### src/rtl/bsg_fifo_bypass_rr_sched.sv
// Round-robin scheduler feeding one shared FIFO from num_in_p valid/ready requesters.
// Each cycle at most one requester is granted; its word is stored with a source tag and the
// oldest word is offered downstream with valid/yumi.
// Optional feature: define BSG_FIFO_BYPASS_RR_SCHED_BYPASS_EN to let a granted word pass
// straight to the output in the same cycle while storage is empty.
module bsg_fifo_bypass_rr_sched #(
   parameter int unsigned width_p  = 8,  // payload width; set explicitly by the instantiator
   parameter int unsigned num_in_p = 4,
   parameter int unsigned els_p    = 4,
   localparam int unsigned TagW    = (num_in_p > 1) ? $clog2(num_in_p) : 1,
   localparam int unsigned CntW    = $clog2(els_p + 1)
) (
   input  logic                         clk_i,
   input  logic                         reset_n_i,
   input  logic [num_in_p*width_p-1:0]  data_i,
   input  logic [num_in_p-1:0]          v_i,
   output logic [num_in_p-1:0]          ready_o,
   output logic [width_p-1:0]           data_o,
   output logic [TagW-1:0]              tag_o,
   output logic                         v_o,
   input  logic                         yumi_i,
   output logic [CntW-1:0]              count_o
);

   localparam int unsigned PtrW = $clog2(els_p);
   localparam int unsigned EntW = TagW + width_p;
   localparam logic [CntW-1:0] FullCnt = CntW'(els_p);
   localparam logic [TagW-1:0] LastIdx = TagW'(num_in_p - 1);

   logic [TagW-1:0]    r_rr;
   logic [PtrW-1:0]    r_rd_ptr;
   logic [PtrW-1:0]    r_wr_ptr;
   logic [CntW-1:0]    r_count;
   logic [EntW-1:0]    r_mem [els_p];

   logic               w_any;
   logic [TagW-1:0]    w_scan;
   logic [TagW-1:0]    w_gnt_idx;
   logic [width_p-1:0] w_gnt_data;
   logic [EntW-1:0]    w_head;
   logic               w_full;
   logic               w_nonempty;
   logic               w_enq;
   logic               w_bypass;
   logic               w_store;
   logic               w_pop;

   // Find the first valid requester scanning upward from r_rr with wrap-around
   always_comb begin
      w_any     = 1'b0;
      w_scan    = '0;
      w_gnt_idx = '0;
      for (int unsigned i = 0; i < num_in_p; i++) begin
         w_scan = TagW'((32'(r_rr) + i) % num_in_p);
         if (!w_any && v_i[w_scan]) begin
            w_any     = 1'b1;
            w_gnt_idx = w_scan;
         end
      end
   end

   // Select the granted requester's payload lane
   always_comb begin
      w_gnt_data = '0;
      for (int unsigned k = 0; k < num_in_p; k++) begin
         if (w_gnt_idx == TagW'(k)) w_gnt_data = data_i[k*width_p +: width_p];
      end
   end

   assign w_full     = (r_count == FullCnt);
   assign w_nonempty = (r_count != '0);
   assign w_head     = r_mem[r_rd_ptr];
   // Gating with reset_n_i keeps ready_o/v_o low during reset whatever v_i does
   assign w_enq      = reset_n_i & w_any & ~w_full;
   assign w_pop      = yumi_i & w_nonempty;
   assign w_store    = w_enq & ~w_bypass;
   assign count_o    = r_count;

   // One-hot grant, suppressed when full; never depends on yumi_i
   always_comb begin
      ready_o = '0;
      if (w_enq) ready_o[w_gnt_idx] = 1'b1;
   end

   // Head presentation: storage first, otherwise the word currently being granted
   always_comb begin
`ifdef BSG_FIFO_BYPASS_RR_SCHED_BYPASS_EN
      w_bypass = w_enq & ~w_nonempty & yumi_i;
      v_o      = w_nonempty | w_enq;
      if (w_nonempty) {tag_o, data_o} = w_head;
      else            {tag_o, data_o} = {w_gnt_idx, w_gnt_data};
`else
      w_bypass        = 1'b0;
      v_o             = w_nonempty;
      {tag_o, data_o} = w_head;
`endif
   end

   // Pointers, occupancy and round-robin pointer
   always_ff @(posedge clk_i or negedge reset_n_i) begin
      if (!reset_n_i) begin
         r_rd_ptr <= '0;
         r_wr_ptr <= '0;
         r_count  <= '0;
         r_rr     <= '0;
      end else begin
         if (w_store) r_wr_ptr <= r_wr_ptr + PtrW'(1);
         if (w_pop)   r_rd_ptr <= r_rd_ptr + PtrW'(1);
         unique case ({w_store, w_pop})
            2'b10:   r_count <= r_count + CntW'(1);
            2'b01:   r_count <= r_count - CntW'(1);
            default: r_count <= r_count;
         endcase
         if (w_enq) r_rr <= (w_gnt_idx == LastIdx) ? '0 : w_gnt_idx + TagW'(1);
      end
   end

   // Storage array; contents need no reset since occupancy gates visibility
   always_ff @(posedge clk_i) begin
      if (w_store) r_mem[r_wr_ptr] <= {w_gnt_idx, w_gnt_data};
   end

`ifndef SYNTHESIS
   // Consumer must not take a word that is not offered
   a_yumi_legal: assert property (@(posedge clk_i) disable iff (!reset_n_i) yumi_i |-> v_o)
      else $error("yumi_i asserted while v_o is low");
`endif

endmodule

### config.mk
export PLATFORM = asap7
export DESIGN_NAME = bsg_fifo_bypass_rr_sched
export DESIGN_NICKNAME = d
export VERILOG_FILES = /design/src/rtl/bsg_fifo_bypass_rr_sched.sv
export SDC_FILE = /design/constraint.sdc
export NUM_CORES = 1
export LEC_CHECK = 0
export BUFFER_PORTS_ARGS = -buffer_cell BUFx3_ASAP7_75t_R
export CAP_MARGIN = 20
export CORE_ASPECT_RATIO = 0.7
export CORE_MARGIN = 2
export CORE_UTILIZATION = 52
export CORNER = BC
export CTS_CLUSTER_SIZE = 12
export DETAILED_ROUTE_END_ITERATION = 7
export GPL_TIMING_DRIVEN = 0
export PLACE_DENSITY = 0.89
export SLEW_MARGIN = 25
export SYNTH_ARGS = -nofsm -noshare
export SYNTH_HDL_FRONTEND = slang
export SYNTH_SLANG_ARGS = --single-unit
### constraint.sdc
# times in ps, capacitances in fF
create_clock -name clk_i -period 200 [get_ports clk_i]
set_input_delay 10 -clock clk_i [delete_from_list [all_inputs] [get_ports clk_i]]
set_output_delay 10 -clock clk_i [all_outputs]
set_load 3 [all_outputs]
==> results of run 1 <==
==> stage by stage <==
step	util [%]	setup WS, ps	TNS (ps)	instances
2_1_floorplan	-	-17.8	-404	393
5_1_grt	67.2	-26.6	-637	542
3_5_place_dp	61.8	-28.1	-832	506
6_report	67.2	-22.4	-495	542
3_3_place_gp	61.8	-24.9	-733	506
4_1_cts	66.4	-21.4	-448	538
==> layout make-up <==
type / instances / area (µm²)
tie cells: 9 / 0.394
flip-flops and latches: 49 / 15.1
well taps: 58 / 1.69
clock inverters: 1 / 0.0729
multi-input cells: 276 / 30.0
fillers: 464 / 29.4
clock buffers: 7 / 1.06
inverters: 32 / 1.44
plain buffers: 25 / 2.93
repair buffers: 85 / 7.57
==> flip-flops by register name, summed over array words and instances (netlist names) <==
register,cells
r_rd_ptr,2
r_wr_ptr,2
r_mem,40
count_o,3
r_rr,2
==> synth_stat cells <==
| library cell | count | share of area [%] |
|---|---|---|
| AND2x2 | 31 | 5.6 |
| AND2x4 | 1 | 0.30 |
| AND3x1 | 7 | 1.3 |
| AO21x1 | 30 | 5.4 |
| AO221x1 | 2 | 0.61 |
| AO222x2 | 8 | 2.9 |
| AO22x1 | 8 | 2.2 |
| AOI21x1 | 2 | 0.48 |
| AOI221x1 | 1 | 0.42 |
| BUFx2 | 20 | 3.0 |
| BUFx3 | 3 | 0.54 |
| BUFx6f | 4 | 1.2 |
| DFFASRHQNx1 | 9 | 7.1 |
| DFFHQNx1 | 40 | 24 |
| INVx1 | 31 | 2.8 |
| INVx2 | 1 | 0.12 |
| NAND2x1 | 52 | 9.4 |
| NAND3x1 | 1 | 0.33 |
| NOR2x1 | 16 | 2.9 |
| OA211x2 | 53 | 13 |
| OA21x2 | 6 | 1.3 |
| OA31x2 | 8 | 3.6 |
| OAI21x1 | 1 | 0.24 |
| OR2x2 | 4 | 0.73 |
| OR3x1 | 5 | 0.91 |
| OR4x1 | 32 | 6.8 |
| OR5x1 | 1 | 0.24 |
| TIEHIx1 | 1 | 0.091 |
| XNOR2x2 | 7 | 2.3 |
==> power by group through the flow <==
| stage | Combinational, µW | Clock (µW) | Sequential, µW |
|---|---|---|---|
| after floorplan | 1360 | 0 | 846 |
| after global placement | 1650 | 0 | 856 |
| after detailed placement | 1670 | 0 | 860 |
| after CTS | 1810 | 266 | 843 |
| after global routing | 1910 | 276 | 858 |
| final | 1850 | 269 | 848 |
==> worst max-delay path, cell delays in order, from the launching register on <==
cell and delay [ps]:
DFFASRHQNx1 42, BUFx3 20, AND2x4 16, AO21x2 18
AO221x1 25, BUFx6f 16, AND3x1 13, BUFx3 15
==> final timing paths <==
kind                               end  slack [ps]  cells after the start   startpoint
min in group asynchronous      r_rr[1]           7                      5    reset_n_i
max in group asynchronous  r_rd_ptr[1]         180                      5    reset_n_i
setup / recovery            ready_o[2]         -22                      7      r_rr[1]
hold reg to reg            r_mem[3][8]          46                      2  r_mem[3][8]
hold / removal             r_mem[0][3]           1                      3    data_i[3]
setup reg to reg           r_mem[0][4]         -15                      8      r_rr[1]
==> kinds of logic after synthesis <==
kind of cell,count (synthesis),share of synthesized area [%]
and+or+nand+nor,150,28.5
AOI/OAI and AO/OA,119,30.0
buffers and inverters,59,7.72
DFF,49,31.3
other,1,0.0908
xor gates and xnor gates,7,2.33
==> routing by layer <==
metal	routed length (µm)	global-route usage, %	part of all wire, %
M6	0	0	0
M5	27	1.21	2.1
M7	0	0	0
M2	452	18.4	35
M4	215	3.75	17
M3	588	15.0	46
==> what timing repair did <==
action | CTS | global route
endpoints found under the hold margin | 11 | 0
endpoints found under the setup margin | 55 | 54
cloned | 2 | 2
setup buffers | 17 | 4
pin swaps | 22 | 19
hold buffers | 5 | 0
gates resized for setup | 35 | 14
==> layout by cell type, fill, tap and decap left out, types with 4 or more instances in the layout <==
cell type,n
NOR2x1,16
OA21x2,6
XNOR2x2,7
BUFx4,5
OA211x2,53
INVx1,29
BUFx4f,4
TIEHIx1,9
AO22x2,6
AO222x2,8
OA31x2,8
AND2x2,29
AO21x1,27
AND3x1,6
OR4x1,32
DFFHQNx1,40
BUFx6f,13
BUFx3,83
NAND2x1,51
BUFx2,10
DFFASRHQNx1,9
==> results.toml, run 1 <==
[run_status]
status = "finished, violations left"
failed_checks = "setup timing"

[logic_synthesis]
ys_types = 29
synth_seq_cells = 49
syn_inst = 385
avgSynthCellArea_um2 = 0.125
synth-seq-area-share_pct = 31.3
ys.warnings.count = 1
synth_area_um2 = 48.2

[sta]
worstMarginPinSlew_ps = 70.6
setup_violations = 37
drv_slew = 0
whs_ps = 1.13
finalHoldViolCount = 0
skew_ps = 3.44
slew_headroom_pct = 77.9
setup_slack_ps = -22.4
period_needed_ps = 222
max_freq_mhz = 4500
min_period_over_period_pct = 111
rsz0062_at_grt = "true"

[power]
p_switching_uw = 1110
sw_frac_of_total_pct = 37.5
p_int_uw = 1850
seqPwrFrac_pct = 28.6
power_leakage_uw = 0.0386
power_frac_clock_pct = 9.1
p_total_uw = 2970
powerDensity_mw_per_mm2 = 49300
pwr-share-comb_pct = 62.4
ir_drop_v = 0.00976

[placed_design]
io_buffer_count = 55
place_hpwl_um = 924
routabilityCongestion = 0.598
post_dp_cell_area_um2 = 55.4

[floorplanning]
dieWidth_um = 15.5
row_count = 29
start_util_pct = 53.7
die-area_um2 = 187
ioPinCount = 57
die_h_um = 12.1
core_um2 = 89.6

[route]
avgRoutedWirePerCell_um = 2.37
num_vias = 4182
drt_pass1_iterations = 4
drc = 0
antenna_left = 0
drtIter0Drc = 150
drt_wl_total_um = 1280
vias_per_cell = 7.72

[setup_path]
worstPathArrival_ps = 212
critPathCaptureType = "output pin"
crit_required_ps = 190
worstSetupStartpointType = "register"
critPathKind = "reg2out"
cp_max_fo = 7

[final_layout]
area_growth_pct = 25.0
layout.nets = 522
final_cell_area_um2 = 60.2
final_layout_size_suffix_gt1_share_pct = 52.3
antenna_cells = 0

[global_route]
grt_first_pass_wirelength_um = 1930
grt_max_degree = 16
first_global_vias = 3711
grt_overflow = 0
grt_usage_pct = 7.92

[clocking]
clock-sinks = 49
htree_levels = 2
clk_pin_slew_ps = 22
cts_made_buffers = 5
cts_tree = "built"
cts_root_buffer = "BUFx4"
clk_path_buf_depth = 2
clkLatencyLatePin_ps = 45

[min_path]
hold_class = "in2reg"

[job]
drv_cap = 0
No activity file was read; power rests on OpenSTA's default activity.
==> run 2, diff against run 1 <==
CORE_UTILIZATION = 54   (was 52)
CTS_BUF_LIST = BUFx8_ASAP7_75t_R   (was unset)
PLACE_DENSITY = 0.92   (was 0.89)
==> results.toml, run 2 (synthesis results as in run 1) <==
[power]
seqPwrFrac_pct = 28.8
p_int_uw = 1820
powerDensity_mw_per_mm2 = 49200
sw_frac_of_total_pct = 38.4
ir_drop_v = 0.0245
power_leakage_uw = 0.0384
power_frac_clock_pct = 9.2
p_switching_uw = 1140
pwr-share-comb_pct = 62.1
p_total_uw = 2950

[clocking]
clk_pin_slew_ps = 15
cts_made_buffers = 5
clock-sinks = 49
clkLatencyLatePin_ps = 38
cts_tree = "built"
clk_path_buf_depth = 2
cts_root_buffer = "BUFx8"
htree_levels = 2

[final_layout]
antenna_cells = 0
fillers = 385
mostFrequentLayoutCell = "BUFx3"
largest_reg_flops = 40
mostFrequentLayoutCells = "BUFx3, OA211x2, NAND2x1, DFFHQNx1, OR4x1"
layout.nets = 520
area_growth_pct = 24.7
largest-register = "r_mem"
final_layout_size_suffix_gt1_share_pct = 52.1

[route]
antenna_left = 0
num_vias = 4266
drt_wl_total_um = 1290
avgRoutedWirePerCell_um = 2.41
drt_pass1_iterations = 4
drc = 0
drtIter0Drc = 174
vias_per_cell = 7.93

[setup_path]
setup.worst_path.end = "ready_o[2]"
critPathCaptureType = "output pin"
r2r_setup_slack_ps = -15
worstSetupStartpointType = "register"
crit_required_ps = 190
worstReg2RegEnd = "r_mem[3][6]"
cp_max_fo = 7
worstPathArrival_ps = 207
cp-startpoint = "r_rr[1]"
critPathKind = "reg2out"
r2r_start = "r_rr[1]"
reg2reg_depth = 8

[floorplanning]
die_h_um = 11.9
start_util_pct = 56.7
die-area_um2 = 182
core_um2 = 84.9
dieWidth_um = 15.3
ioPinCount = 57
row_count = 28

[sta]
period_needed_ps = 217
skew_ps = 2.46
worstMarginPinSlew_ps = 72.1
drv_slew = 0
fin_setup_tns_ps = -449
slew_headroom_pct = 77.5
setup_slack_ps = -16.5
min_period_over_period_pct = 108
finalHoldViolCount = 0
max_freq_mhz = 4620
rsz0062_at_grt = "true"
setup_violations = 38

[run_status]
status = "finished, violations left"
failed_checks = "setup timing"

[placed_design]
io_buffer_count = 55
dp_slack_ps = -26.9
routabilityCongestion = 0.589
place_hpwl_um = 900

[min_path]
hold_class = "in2async"

[job]
drv_cap = 0

[global_route]
grt_max_degree = 18
grt_overflow = 0
first_global_vias = 3767
grt_first_pass_wirelength_um = 1970
grt_usage_pct = 8.52
## run 2: layout make-up
cell class	count	area [µm²]	area share (%)
multi-input cells	277	30.2	50.3
tie cells	9	0.394	0.655
clock buffers	5	0.875	1.46
plain buffers	25	2.62	4.37
repair buffers	82	7.29	12.1
inverters	32	1.44	2.40
flip-flops and latches	49	15.1	25.1
well taps	56	1.63	2.72
clock inverters	3	0.510	0.849
## run 2: metal layers
layer | vias to the layer above | track usage [%] | wire, µm
M1 | 1576 | - | -
M2 | 2220 | 20.2 | 451
M3 | 424 | 15.9 | 578
M4 | 42 | 3.63 | 224
M5 | 4 | 1.61 | 35
M6 | 0 | 0 | 4
M7 | - | 0 | 0
## run 2: stage by stage
| stage | std cells | cell area [µm²] | hold WS [ps] | utilization (%) |
|---|---|---|---|---|
| floorplan | 393 | 48.9 | -6.90 | - |
| global placement | 504 | 55.3 | 14.7 | 65.2 |
| detailed placement | 504 | 55.3 | 14.6 | 65.2 |
| finish | 538 | 60.1 | 3.07 | 70.8 |
| CTS | 536 | 59.8 | 0.881 | 70.4 |
| global route | 538 | 60.1 | 3.35 | 70.8 |
## run 2: worst min-delay path by stage
stage	slack (ps)	to	from	depth (start not counted)
after floorplan	-7	count_o[0]	reset_n_i	0
after global placement	15	count_o[2]	reset_n_i	1
after detailed placement	15	r_rr[1]	reset_n_i	1
after CTS	0.9	count_o[2]	yumi_i	3
after global routing	3	count_o[2]	reset_n_i	4
final	3	count_o[2]	reset_n_i	4
## run 2: timing repair
| action | CTS | global route |
|---|---|---|
| gates resized for setup | 31 | 13 |
| hold buffers | 3 | 1 |
| endpoints found under the setup margin | 55 | 55 |
| pin swaps | 25 | 47 |
| setup buffers | 18 | 5 |
| endpoints found under the hold margin | 9 | 1 |
| gates cloned | 3 | 0 |
## run 2: power by group through the flow
| stage | Sequential (µW) | Combinational (µW) | Clock, µW |
|---|---|---|---|
| after detailed placement | 860 | 1670 | 0 |
| final | 850 | 1830 | 270 |
| after global placement | 856 | 1650 | 0 |
| after CTS | 847 | 1810 | 269 |
| after global routing | 860 | 1890 | 281 |
| after floorplan | 846 | 1360 | 0 |
## run 2: worst max-delay path, stage by stage, from the launching register on
cell	delay, ps
DFFASRHQNx1	40
BUFx3	20
AND2x4	16
AO21x2	19
AO221x2	28
BUFx6f	15
AND3x1	12
BUFx3	15
==> run 3, diff against run 2 <==
CORE_ASPECT_RATIO = 0.5   (was 0.7)
==> results.toml, run 3 (synthesis results as in run 1) <==
[placed_design]
routabilityCongestion = 0.597
placed_cells = 496
place_hpwl_um = 894
io_buffer_count = 55

[route]
antenna_left = 0
wl_m3_um = 645
wl_m2_um = 434
avgRoutedWirePerCell_um = 2.58
drc = 0
drt_pass1_iterations = 4
vias_per_cell = 8.30
m4_length_um = 241
drt_wl_total_um = 1400
drtIter0Drc = 183
num_vias = 4496

[final_layout]
final_layout_size_suffix_gt1_share_pct = 53.6
fillers = 343
layout.nets = 532
regArea_um2 = 15.1
mostFrequentLayoutCell = "BUFx3"
mostFrequentLayoutCells = "BUFx3, OA211x2, NAND2x1, DFFHQNx1, OR4x1"
largest-register = "r_mem"
antenna_cells = 0
layout.cells.non_filler = 542
multi_input_area_um2 = 30.6
largest_reg_flops = 40
area_growth_pct = 26.9

[floorplanning]
core_um2 = 86.1
start_util_pct = 56.0
die_h_um = 10.7
ioPinCount = 57
die-area_um2 = 185
dieWidth_um = 17.4
row_count = 24

[setup_path]
critPathKind = "reg2out"
critPathCaptureType = "output pin"
cp_max_fo = 7
worstSetupStartpointType = "register"
worstPathArrival_ps = 207
r2r_start = "r_rr[1]"
cp-startpoint = "r_rr[1]"
crit_required_ps = 190

[sta]
setup_slack_ps = -17.2
rsz0062_at_grt = "true"
worstMarginPinSlew_ps = 66.7
min_period_over_period_pct = 109
slew_headroom_pct = 79.1
finalHoldViolCount = 1
drv_slew = 0
whs_ps = -0.401
skew_ps = 3.33
max_freq_mhz = 4600
period_needed_ps = 217
setup_violations = 36

[power]
power_leakage_uw = 0.0405
ir_drop_v = 0.0137
p_total_uw = 3030
powerDensity_mw_per_mm2 = 49600

[run_status]
failed_checks = "hold timing, setup timing"
status = "finished, violations left"

[min_path]
hold_class = "in2reg"
hp-start = "yumi_i"

[clocking]
clock-sinks = 49
htree_levels = 2
clkLatencyLatePin_ps = 39
cts_tree = "built"
clk_pin_slew_ps = 16
clk_path_buf_depth = 2
cts_made_buffers = 5
cts_root_buffer = "BUFx8"

[job]
drv_cap = 0

[global_route]
grt_first_pass_wirelength_um = 2040
grt_usage_pct = 8.57
grt_overflow = 0
grt_max_degree = 16
first_global_vias = 3920
run 3: changes by cell type in the layout (fill, tap and decap cells not counted), sizes merged:
cell | before | now
BUF | 112 | 122
CKINVDC | 1 | 0
INV | 34 | 35
OR2 | 5 | 7
run 3: worst paths after layout:
check                      slack [ps]     endpoint  cells after the start
setup / recovery                  -17   ready_o[2]                      7
hold / removal                   -0.4   count_o[2]                      3
setup reg to reg                  -13  r_mem[1][6]                      7
hold reg to reg                    46  r_mem[3][8]                      2
max in group asynchronous         184  r_rd_ptr[1]                      4
min in group asynchronous           3  r_wr_ptr[1]                      4
run 3: per-stage QoR:
stage	setup TNS (ps)	utilization, %	setup WS (ps)	area, µm²
6_report	-387	71.0	-17.2	61.1
2_1_floorplan	-404	-	-17.8	48.9
4_1_cts	-471	69.6	-17.2	60.0
3_3_place_gp	-792	64.0	-28.0	55.1
5_1_grt	-450	71.0	-20.0	61.1
3_5_place_dp	-881	64.0	-31.0	55.1
run 3: area by class of cell:
type,count,area share [%]
Buffer,25,4.77
Clock buffer,5,1.43
Clock inverter,3,0.381
Inverter,32,2.36
Multi-Input combinational cell,279,50.0
Sequential cell,49,24.7
Tap cell,48,2.29
Tie cell,9,0.644
Timing Repair Buffer,92,13.5
run 3: critical path: stages (launching register included):
cell and delay (ps):
DFFASRHQNx1 45, BUFx6f 19, AND2x4 15, AO21x2 19, AO221x2 26, BUFx6f 15, AND3x1 12, BUFx3 15
run 3: what timing repair did:
item / in CTS / in global routing
gates cloned: 5 / 2
setup buffers: 23 / 8
setup endpoints to repair: 55 / 55
pin swaps: 29 / 19
hold buffers: 3 / 0
gates resized for setup: 32 / 23
endpoints found under the hold margin: 9 / 0
run 3: where the power goes:
part | switching [µW] | internal, µW | total, µW
sequential | 145 | 705 | 850
combinational | 887 | 1040 | 1930
clock | 133 | 122 | 256
total | 1170 | 1870 | 3030
run 3: layer usage:
layer | up-vias | track usage (%) | part of all wire, %
M7 | - | 0 | 0
M2 | 2287 | 19.4 | 31
M1 | 1602 | - | -
M3 | 510 | 17.0 | 46
M5 | 6 | 2.38 | 5.6
M4 | 91 | 2.65 | 17
M6 | 0 | 0 | 0.14
